--- config.mk ---
export PLATFORM = ihp-sg13g2
export DESIGN_NAME = pswd_enroll_ctrl
export DESIGN_NICKNAME = d
export VERILOG_FILES = /design/src/rtl/pswd_enroll_ctrl_pkg.sv /design/src/rtl/enroll_timeout_cnt.sv /design/src/rtl/pswd_enroll_ctrl.sv
export SDC_FILE = /design/constraint.sdc
export NUM_CORES = 1
export LEC_CHECK = 0
export BUFFER_PORTS_ARGS = -buffer_cell sg13g2_buf_4
export CAP_MARGIN = 20
export CELL_PAD_IN_SITES_DETAIL_PLACEMENT = 0
export CELL_PAD_IN_SITES_GLOBAL_PLACEMENT = 1
export CORE_MARGIN = 20
export CORE_UTILIZATION = 45
export DETAILED_ROUTE_END_ITERATION = 10
export GPL_ROUTABILITY_DRIVEN = 0
export GPL_TIMING_DRIVEN = 0
export PLACE_DENSITY = 0.78
export SLEW_MARGIN = 10
export SYNTH_ARGS = -nofsm -noshare
export SYNTH_HDL_FRONTEND = slang
export SYNTH_HIERARCHICAL = 1
export SYNTH_SLANG_ARGS = --single-unit
--- constraint.sdc ---
create_clock -name clk -period 3.55 [get_ports clk]
set_input_delay 0.71 -clock clk [delete_from_list [all_inputs] [get_ports clk]]
set_output_delay 0.71 -clock clk [all_outputs]
set_load 0.01 [all_outputs]
--- src/rtl/pswd_enroll_ctrl_pkg.sv ---
// Shared layout and state encoding for the password check and enrollment paths.
package pswd_enroll_ctrl_pkg;

    localparam int unsigned ENR_ID_W        = 4;
    localparam int unsigned ENR_DIGIT_W     = 4;
    localparam int unsigned ENR_NUM_DIGITS  = 4;
    localparam int unsigned ENR_TIMEOUT_CYC = 1024;

    typedef enum logic [2:0] {
        S_IDLE    = 3'd0,
        S_ENTER   = 3'd1,
        S_CONFIRM = 3'd2,
        S_WRITE   = 3'd3,
        S_DONE    = 3'd4,
        S_FAIL    = 3'd5
    } enroll_state_e;

endpackage

--- src/rtl/enroll_timeout_cnt.sv ---
// Idle-cycle counter with synchronous clear; saturates and flags terminal count.
module enroll_timeout_cnt #(
    parameter int unsigned TIMEOUT_CYC = 1024
) (
    input  logic clk,
    input  logic rst_n,
    input  logic clear,
    output logic expired_c
);

    localparam int unsigned CNT_W = (TIMEOUT_CYC > 2) ? $clog2(TIMEOUT_CYC) : 1;
    localparam logic [CNT_W-1:0] TERMINAL = CNT_W'(TIMEOUT_CYC - 1);

    logic [CNT_W-1:0] cnt;

    always_ff @(posedge clk or negedge rst_n) begin
        if (!rst_n) begin
            cnt <= '0;
        end else if (clear) begin
            cnt <= '0;
        end else if (cnt != TERMINAL) begin
            cnt <= cnt + CNT_W'(1);
        end
    end

    assign expired_c = (cnt == TERMINAL);

endmodule

--- src/rtl/pswd_enroll_ctrl.sv ---
// Password enrollment: collect, confirm and write a new password for the logged-in ID.
module pswd_enroll_ctrl
    import pswd_enroll_ctrl_pkg::*;
#(
    parameter int unsigned ID_W        = ENR_ID_W,
    parameter int unsigned DIGIT_W     = ENR_DIGIT_W,
    parameter int unsigned NUM_DIGITS  = ENR_NUM_DIGITS,
    parameter int unsigned TIMEOUT_CYC = ENR_TIMEOUT_CYC
) (
    input  logic                          clk,
    input  logic                          reset,
    input  logic                          authorise_bit,
    input  logic [ID_W-1:0]               internalid,
    input  logic [DIGIT_W-1:0]            in_toggle_pswd,
    input  logic                          digit_btn,
    input  logic                          change_btn,
    input  logic                          logout,
    output logic                          wr_req,
    input  logic                          wr_ack,
    output logic [ID_W-1:0]               wr_addr,
    output logic [NUM_DIGITS*DIGIT_W-1:0] wr_data,
    output logic                          busy,
    output logic                          done_led,
    output logic                          err_led
);

    localparam int unsigned CNT_W = (NUM_DIGITS > 1) ? $clog2(NUM_DIGITS) : 1;
    localparam logic [CNT_W-1:0] LAST_DIGIT = CNT_W'(NUM_DIGITS - 1);

    enroll_state_e                        state;
    logic [NUM_DIGITS-1:0][DIGIT_W-1:0]   pswd;
    logic [CNT_W-1:0]                     digit_cnt;
    logic                                 mismatch;
    logic [CNT_W-1:0]                     slot_c;
    logic                                 last_c;
    logic                                 digit_match_c;
    logic                                 timeout_clear_c;
    logic                                 timeout_c;

    // Digit 0 lands in the most significant slot.
    assign slot_c        = LAST_DIGIT - digit_cnt;
    assign last_c        = (digit_cnt == LAST_DIGIT);
    assign digit_match_c = (pswd[slot_c] == in_toggle_pswd);
    assign wr_data       = pswd;

    // Counter only runs while waiting for digits; held clear everywhere else.
    assign timeout_clear_c = digit_btn | ~((state == S_ENTER) | (state == S_CONFIRM));

    enroll_timeout_cnt #(
        .TIMEOUT_CYC (TIMEOUT_CYC)
    ) u_timeout (
        .clk       (clk),
        .rst_n     (reset),
        .clear     (timeout_clear_c),
        .expired_c (timeout_c)
    );

    always_ff @(posedge clk or negedge reset) begin
        if (!reset) begin
            state     <= S_IDLE;
            wr_req    <= 1'b0;
            busy      <= 1'b0;
            done_led  <= 1'b0;
            err_led   <= 1'b0;
            wr_addr   <= '0;
            pswd      <= '0;
            digit_cnt <= '0;
            mismatch  <= 1'b0;
        end else begin
            case (state)
                S_IDLE: begin
                    if (change_btn) begin
                        busy <= 1'b1;
                        if (authorise_bit) begin
                            state     <= S_ENTER;
                            wr_addr   <= internalid;
                            digit_cnt <= '0;
                            mismatch  <= 1'b0;
                        end else begin
                            state   <= S_FAIL;
                            err_led <= 1'b1;
                        end
                    end
                end

                // Priority: logout > authorisation loss > timeout > digit.
                S_ENTER, S_CONFIRM: begin
                    if (logout) begin
                        state   <= S_IDLE;
                        busy    <= 1'b0;
                        wr_addr <= '0;
                        pswd    <= '0;
                    end else if (!authorise_bit || timeout_c) begin
                        state   <= S_FAIL;
                        err_led <= 1'b1;
                    end else if (digit_btn) begin
                        digit_cnt <= last_c ? '0 : digit_cnt + CNT_W'(1);
                        if (state == S_ENTER) begin
                            pswd[slot_c] <= in_toggle_pswd;
                            if (last_c) begin
                                state <= S_CONFIRM;
                            end
                        end else begin
                            mismatch <= mismatch | ~digit_match_c;
                            if (last_c) begin
                                if (mismatch || !digit_match_c) begin
                                    state   <= S_FAIL;
                                    err_led <= 1'b1;
                                end else begin
                                    state  <= S_WRITE;
                                    wr_req <= 1'b1;
                                end
                            end
                        end
                    end
                end

                // Write always completes; logout and auth loss wait for the ack.
                S_WRITE: begin
                    if (wr_ack) begin
                        state    <= S_DONE;
                        wr_req   <= 1'b0;
                        done_led <= 1'b1;
                    end
                end

                S_DONE, S_FAIL: begin
                    if (change_btn || logout) begin
                        state    <= S_IDLE;
                        busy     <= 1'b0;
                        done_led <= 1'b0;
                        err_led  <= 1'b0;
                        wr_addr  <= '0;
                        pswd     <= '0;
                    end
                end

                default: begin
                    state <= S_IDLE;
                end
            endcase
        end
    end

endmodule

Word-level counts from Yosys, hierarchy flattened
Index checks and enable logic that the tools add are counted.
{"block": "classes", "n_mux": 67, "n_reduce_logical": 24, "magnitude_cmp": 2, "bitwise_logic": 5, "eq_ne": 30, "addsub": 3}
{"cell": "16-bit two-way mux", "count": 5}
{"cell": "3-bit two-way mux", "count": 11}
{"cell": "16-bit case mux with 2 select lines", "count": 1}
{"cell": "1-bit two-way mux", "count": 25}
{"cell": "4-bit two-way mux", "count": 6}
{"cell": "2-bit inequality test (second input constant)", "count": 12}
{"cell": "3-bit inequality test (second input constant)", "count": 7}
{"cell": "10-bit two-way mux", "count": 2}
{"cell": "16-bit bitwise mux", "count": 1}
{"cell": "5-bit AND reduction", "count": 3}
{"cell": "2-bit two-way mux", "count": 6}
{"cell": "3-bit case mux with 4 select lines", "count": 1}
{"cell": "4-bit case mux with 3 select lines", "count": 1}
{"cell": "10-bit by 1-bit adder with 10-bit output (second input constant)", "count": 1}
{"cell": "10-bit equality test (second input constant)", "count": 1}
{"cell": "10-bit inequality test (second input constant)", "count": 1}
{"cell": "2-bit nonzero test", "count": 5}
{"cell": "9-bit AND reduction", "count": 1}
{"cell": "4-bit binary-select mux with 2-bit select", "count": 1}
{"cell": "4-bit demux with 2-bit select", "count": 1}
{"cell": "4-bit inequality test (second input constant)", "count": 2}
{"cell": "8-bit AND reduction", "count": 1}
{"cell": "7-bit AND reduction", "count": 1}
{"cell": "3-bit by 2-bit equality test with 1-bit output (second input constant)", "count": 2}
{"cell": "22 further kinds", "count": 33}
{"block": "word_totals", "inputBits": 15, "output_inout_bits": 24, "ff_bits": 40, "wordCells": 144}

Longest topological paths before layout
{"block": "depth", "depth_word": 13, "depth_mapped": 11}

Cells and area by module
The synthesis kept the hierarchy.
{"module": "pswd_enroll_ctrl", "instances": 1, "cells_each": 226, "area_each_um2": 3409.1}
{"module": "enroll_timeout_cnt", "instances": 1, "cells_each": 55, "area_each_um2": 905.4}

Least setup slack after synthesis
Ideal clock, no wire load.
{"block": "synth_path", "path_kind": "input to register", "from": "in authorise_bit", "to": "reg pswd (netlist bit wr_data[10])", "cell_stages": 7, "path_slack_ps": 1890, "required_time_ps": 3418, "arrival_ps": 1529, "cell_sequence": "nor2b_2 nand4_1 a21oi_2 a21o_1 buf_8 nand3_1 o21ai_1"}
{"block": "synth_via", "elab_chain_len": 4}
{"element": "start: declaration", "line": "pswd_enroll_ctrl.sv:12", "text": "input logic authorise_bit,"}
{"element": "1-bit logical NOT", "line": "pswd_enroll_ctrl.sv:93", "text": "end else if (!authorise_bit || timeout_c) begin"}
{"element": "1-bit logical OR", "line": "pswd_enroll_ctrl.sv:93"}
{"element": "3-bit inequality test (no line)"}
{"element": "5-bit AND reduction (no line)"}
{"element": "end signal: indexed assignment", "line": "pswd_enroll_ctrl.sv:99", "text": "pswd[slot_c] <= in_toggle_pswd;"}
{"element": "end: declaration", "line": "pswd_enroll_ctrl.sv:31", "text": "logic [NUM_DIGITS-1:0][DIGIT_W-1:0] pswd;"}
Every way passes these cells.
A chain may end at the register's enable or synchronous reset.

Worst setup path after layout
{"block": "layout_path", "from": "in authorise_bit", "to": "reg pswd (netlist bit wr_data[9])"}
The elaborated chain is that of the path after synthesis.

==> out/qor.tcl <==
set qor(run_status) {finished, final reports clean}
set qor(dr_total_vias) 2180
set qor(totalPowerFinal_uw) 1670
set qor(cts.repair.resized) 0
set qor(numCtsBuffers) 9
set qor(min_from) {done_led$_DFFE_PN0P_}
set qor(vias_per_cell) 6.25
set qor(1st_pass_router_iterations) 4
set qor(die_area_mm2) 0.0190
set qor(timing.critical_path.fanout_max) 8
set qor(finish.net_count) 366
set qor(cellLeakagePower_uw) 0.280
set qor(num_rows) 25
set qor(core_area_mm2) 0.00921
set qor(clock_latency_ns) 0.22
set qor(drive_above_1_share_pct) 18.6
set qor(critPathMostFrequentCell) {sg13g2_buf_1}
set qor(metal2_length_um) 4590
set qor(syn_area_mm2) 0.00431
set qor(classification_of_the_worst_slack_hold_path) {flop to flop}
set qor(synth_warnings) 4
set qor(wire_per_inst_um) 26.1
set qor(hold_violations) 0
set qor(rr_startpoint) {u_timeout/cnt[6]$_DFFE_PN0P_}
set qor(grt_setup_unrepaired) {no}
set qor(whs_path_depth) 2
set qor(vdd_ir_drop_max_uv) 2110
set qor(final_cells) 349
set qor(worstSetupStartpointType) {input port}
set qor(yosysSeqAreaShare_pct) 45.4
set qor(cts-root-to-sink-buffers) 2
set qor(postCtsSetupRepairBufs) 0
set qor(groute.usage.overall_pct) 6.75
set qor(timing.final.crit_period_ns) 2.06
set qor(postSynthNetCount) 296
set qor(ant_nets) 0
set qor(dpl_cell_area_mm2) 0.00502
set qor(p_per_area_mw_per_mm2) 325
set qor(clock_root_buffer) {sg13g2_buf_4}
set qor(ff2ff_setup_slack_ns) 1.60
set qor(postSynthAreaPerCell_um2) 15.4
set qor(number_of_h_tree_levels) 3
set qor(wl_metal3_um) 4120
set qor(max_slew.worst_pin.slew_ns) 0.424
set qor(n_tap_cell) 0
set qor(synth_cell_types) 34
set qor(initial_cell_density_of_the_core_pct) 46.9
set qor(final-max-slew-violation-count) 0
set qor(first_global_vias) 2263
set qor(drtIter0Drc) 177
set qor(route.detailed.drc) 0
set qor(postCtsHoldBufs) 0
set qor(numClockSinks) 40
set qor(floorplan.io_pins) 39
set qor(place_hpwl_um) 7200
set qor(number_of_endpoints_failing_setup_at_the_final_stage) 0
set qor(totalNegativeSetupSlack_ns) 0
set qor(worst-endpoint-arrival_ns) 2.13
set qor(clk_pin_slew_ns) 0.04
set qor(die_w_um) 138
set qor(layout_setup_ws_ns) 1.49
set qor(dp_slack_ns) 1.32
set qor(die_height_um) 138
set qor(yosys_register_bits) 40
set qor(tritoncts_clock_tree) {built}
set qor(max_cap_viol_count) 0
set qor(crit-reg2reg-capture) {wr_data[9]$_DFFE_PN0P_}
set qor(grt_remaining_overflow) 0
set qor(worst_ep_required_time_ns) 3.62
set qor(routed_length_on_metal4_um) 366
set qor(port_buffers) 38
set qor(criticalPathCategory) {input port to flop}
set qor(layout_commonest_cell) {sg13g2_buf_4}
set qor(final_area_mm2) 0.00515
set qor(max_stage_delay_ns) 0.28
set qor(first_pass_grt_wire_length_um) 14400
set qor(antenna_fix_cells) 0
set qor(crit_path_top_delay_cell) {sg13g2_nand3_1}
set qor(maxClockFrequency_mhz) 486
set qor(area_delta_synth_final_pct) 19.3
set qor(place.detailed.instances) 340
set qor(postSynthCellCount) 281
set qor(grt_max_degree) 9
set qor(finClkSkew_ns) 0.00637
set qor(mostFrequentLayoutCells) {sg13g2_buf_4, sg13g2_dfrbpq_1, sg13g2_o21ai_1}
set qor(holdPathEnd) {done_led$_DFFE_PN0P_}
set qor(min_period_over_period_pct) 57.9
set qor(worstRegToRegCells) 13
set qor(slew_headroom_pct) 83.1
set qor(cp_cell_sequence) {buf_4 -> nor2b_2 -> buf_1 -> nand4_1 -> a21oi_2 -> a21o_1 -> buf_8 -> buf_1 -> nand3_1 -> o21ai_1}
set qor(fanout_violations) 0
set qor(number_of_antenna_violations_at_the_first_check_in_global_routing) 0
set qor(critical_path.endpoint_type) {flop}
set qor(postRouteWirelength_um) 9100
set qor(final.fill_count) 531
-- worst max path at each step --
| stage | startpoint | end | slack [ns] | cells after the start |
|---|---|---|---|---|
| floorplan | authorise_bit | wr_data[10]$_DFFE_PN0P_ | 1.89 | 7 |
| global placement | authorise_bit | wr_data[9]$_DFFE_PN0P_ | 1.55 | 8 |
| detailed placement | authorise_bit | wr_data[0]$_DFFE_PN0P_ | 1.32 | 10 |
| CTS | authorise_bit | wr_data[1]$_DFFE_PN0P_ | 1.54 | 10 |
| global route | authorise_bit | wr_data[1]$_DFFE_PN0P_ | 1.44 | 10 |
| finish | authorise_bit | wr_data[9]$_DFFE_PN0P_ | 1.49 | 10 |
-- power breakdown --
group / total (µW) / switching (µW) / internal, µW
logic: 663 / 354 / 309
clock network: 194 / 100 / 93.0
registers: 817 / 49.8 / 767
-- through the flow --
stage | hold slack [ns] | util (%)
global route | 0.321 | 55.9
global placement | 0.279 | 52.8
CTS | 0.292 | 55.9
floorplan | 0.283 | -
detailed placement | 0.281 | 54.5
finish | 0.291 | 55.9
-- layer usage --
layer   global-route usage, %  part of all wire [%]  vias to the layer above
Metal2                   17.0                    50                      969
Metal4                      0                   4.0                        2
Metal3                   10.7                    45                       62
Metal1                      -                     -                     1147
Metal5                      0                  0.22                        -
-- Yosys cell counts --
cell type	number	area [µm²]
sg13g2_nor2b_1	11	99.8
sg13g2_nor4_1	2	21.8
sg13g2_nor4_2	1	21.8
sg13g2_nand2_1	13	94.3
sg13g2_mux4_1	3	114
sg13g2_nand4_1	15	163
sg13g2_buf_1	6	43.5
sg13g2_nand2_2	1	10.9
sg13g2_or3_1	1	12.7
sg13g2_buf_8	1	23.6
sg13g2_nor3_1	13	118
sg13g2_buf_16	1	45.4
sg13g2_a22oi_1	5	54.2
sg13g2_buf_4	2	29.0
sg13g2_nand3_1	7	63.5
sg13g2_xnor2_1	7	102
sg13g2_nand2b_1	4	36.3
sg13g2_nand3b_1	1	12.7
sg13g2_nor3_2	2	32.7
sg13g2_nor2b_2	1	12.7
sg13g2_a21oi_2	2	29.0
sg13g2_a21oi_1	22	200
sg13g2_o21ai_1	38	345
sg13g2_inv_1	27	147
sg13g2_a221oi_1	1	14.5
sg13g2_mux2_2	2	39.9
sg13g2_buf_2	4	36.3
sg13g2_and3_2	1	12.7
sg13g2_mux2_1	4	72.6
sg13g2_nor2_1	28	203
sg13g2_a21o_1	2	25.4
sg13g2_or2_1	6	54.4
sg13g2_and2_1	7	63.5
sg13g2_dfrbpq_1	40	1960
-- flip-flops by register name, indices dropped and copies added, names as in the netlist --
signal         flops
wr_addr            4
err_led            1
wr_data           16
done_led           1
u_timeout/cnt     10
state              3
busy               1
wr_req             1
mismatch           1
digit_cnt          2
-- critical path, delay by kind of cell --
kind	cells	cell delay, ns
simple gates	3	0.55
compound gates	3	0.38
buf+inv	4	0.49
-- logic make-up (layout without fill, tap and decap cells) --
family	Yosys count	after routing	share of synthesized area (%)
compound gates	70	70	15.5
xor+xnor	7	7	2.36
simple gates	114	114	24.0
buf+inv	41	109	7.53
flops	40	40	45.4
mux	9	9	5.26
-- cell type report --
cell class	count	area [µm²]	share of cell area, %
multi-input cells	200	2030	39.4
flip-flops and latches	40	1960	38.1
repair buffers	59	704	13.7
plain buffers	14	178	3.45
inverters	27	147	2.85
clock buffers	9	131	2.54
Power figures use the tool's default switching activity.
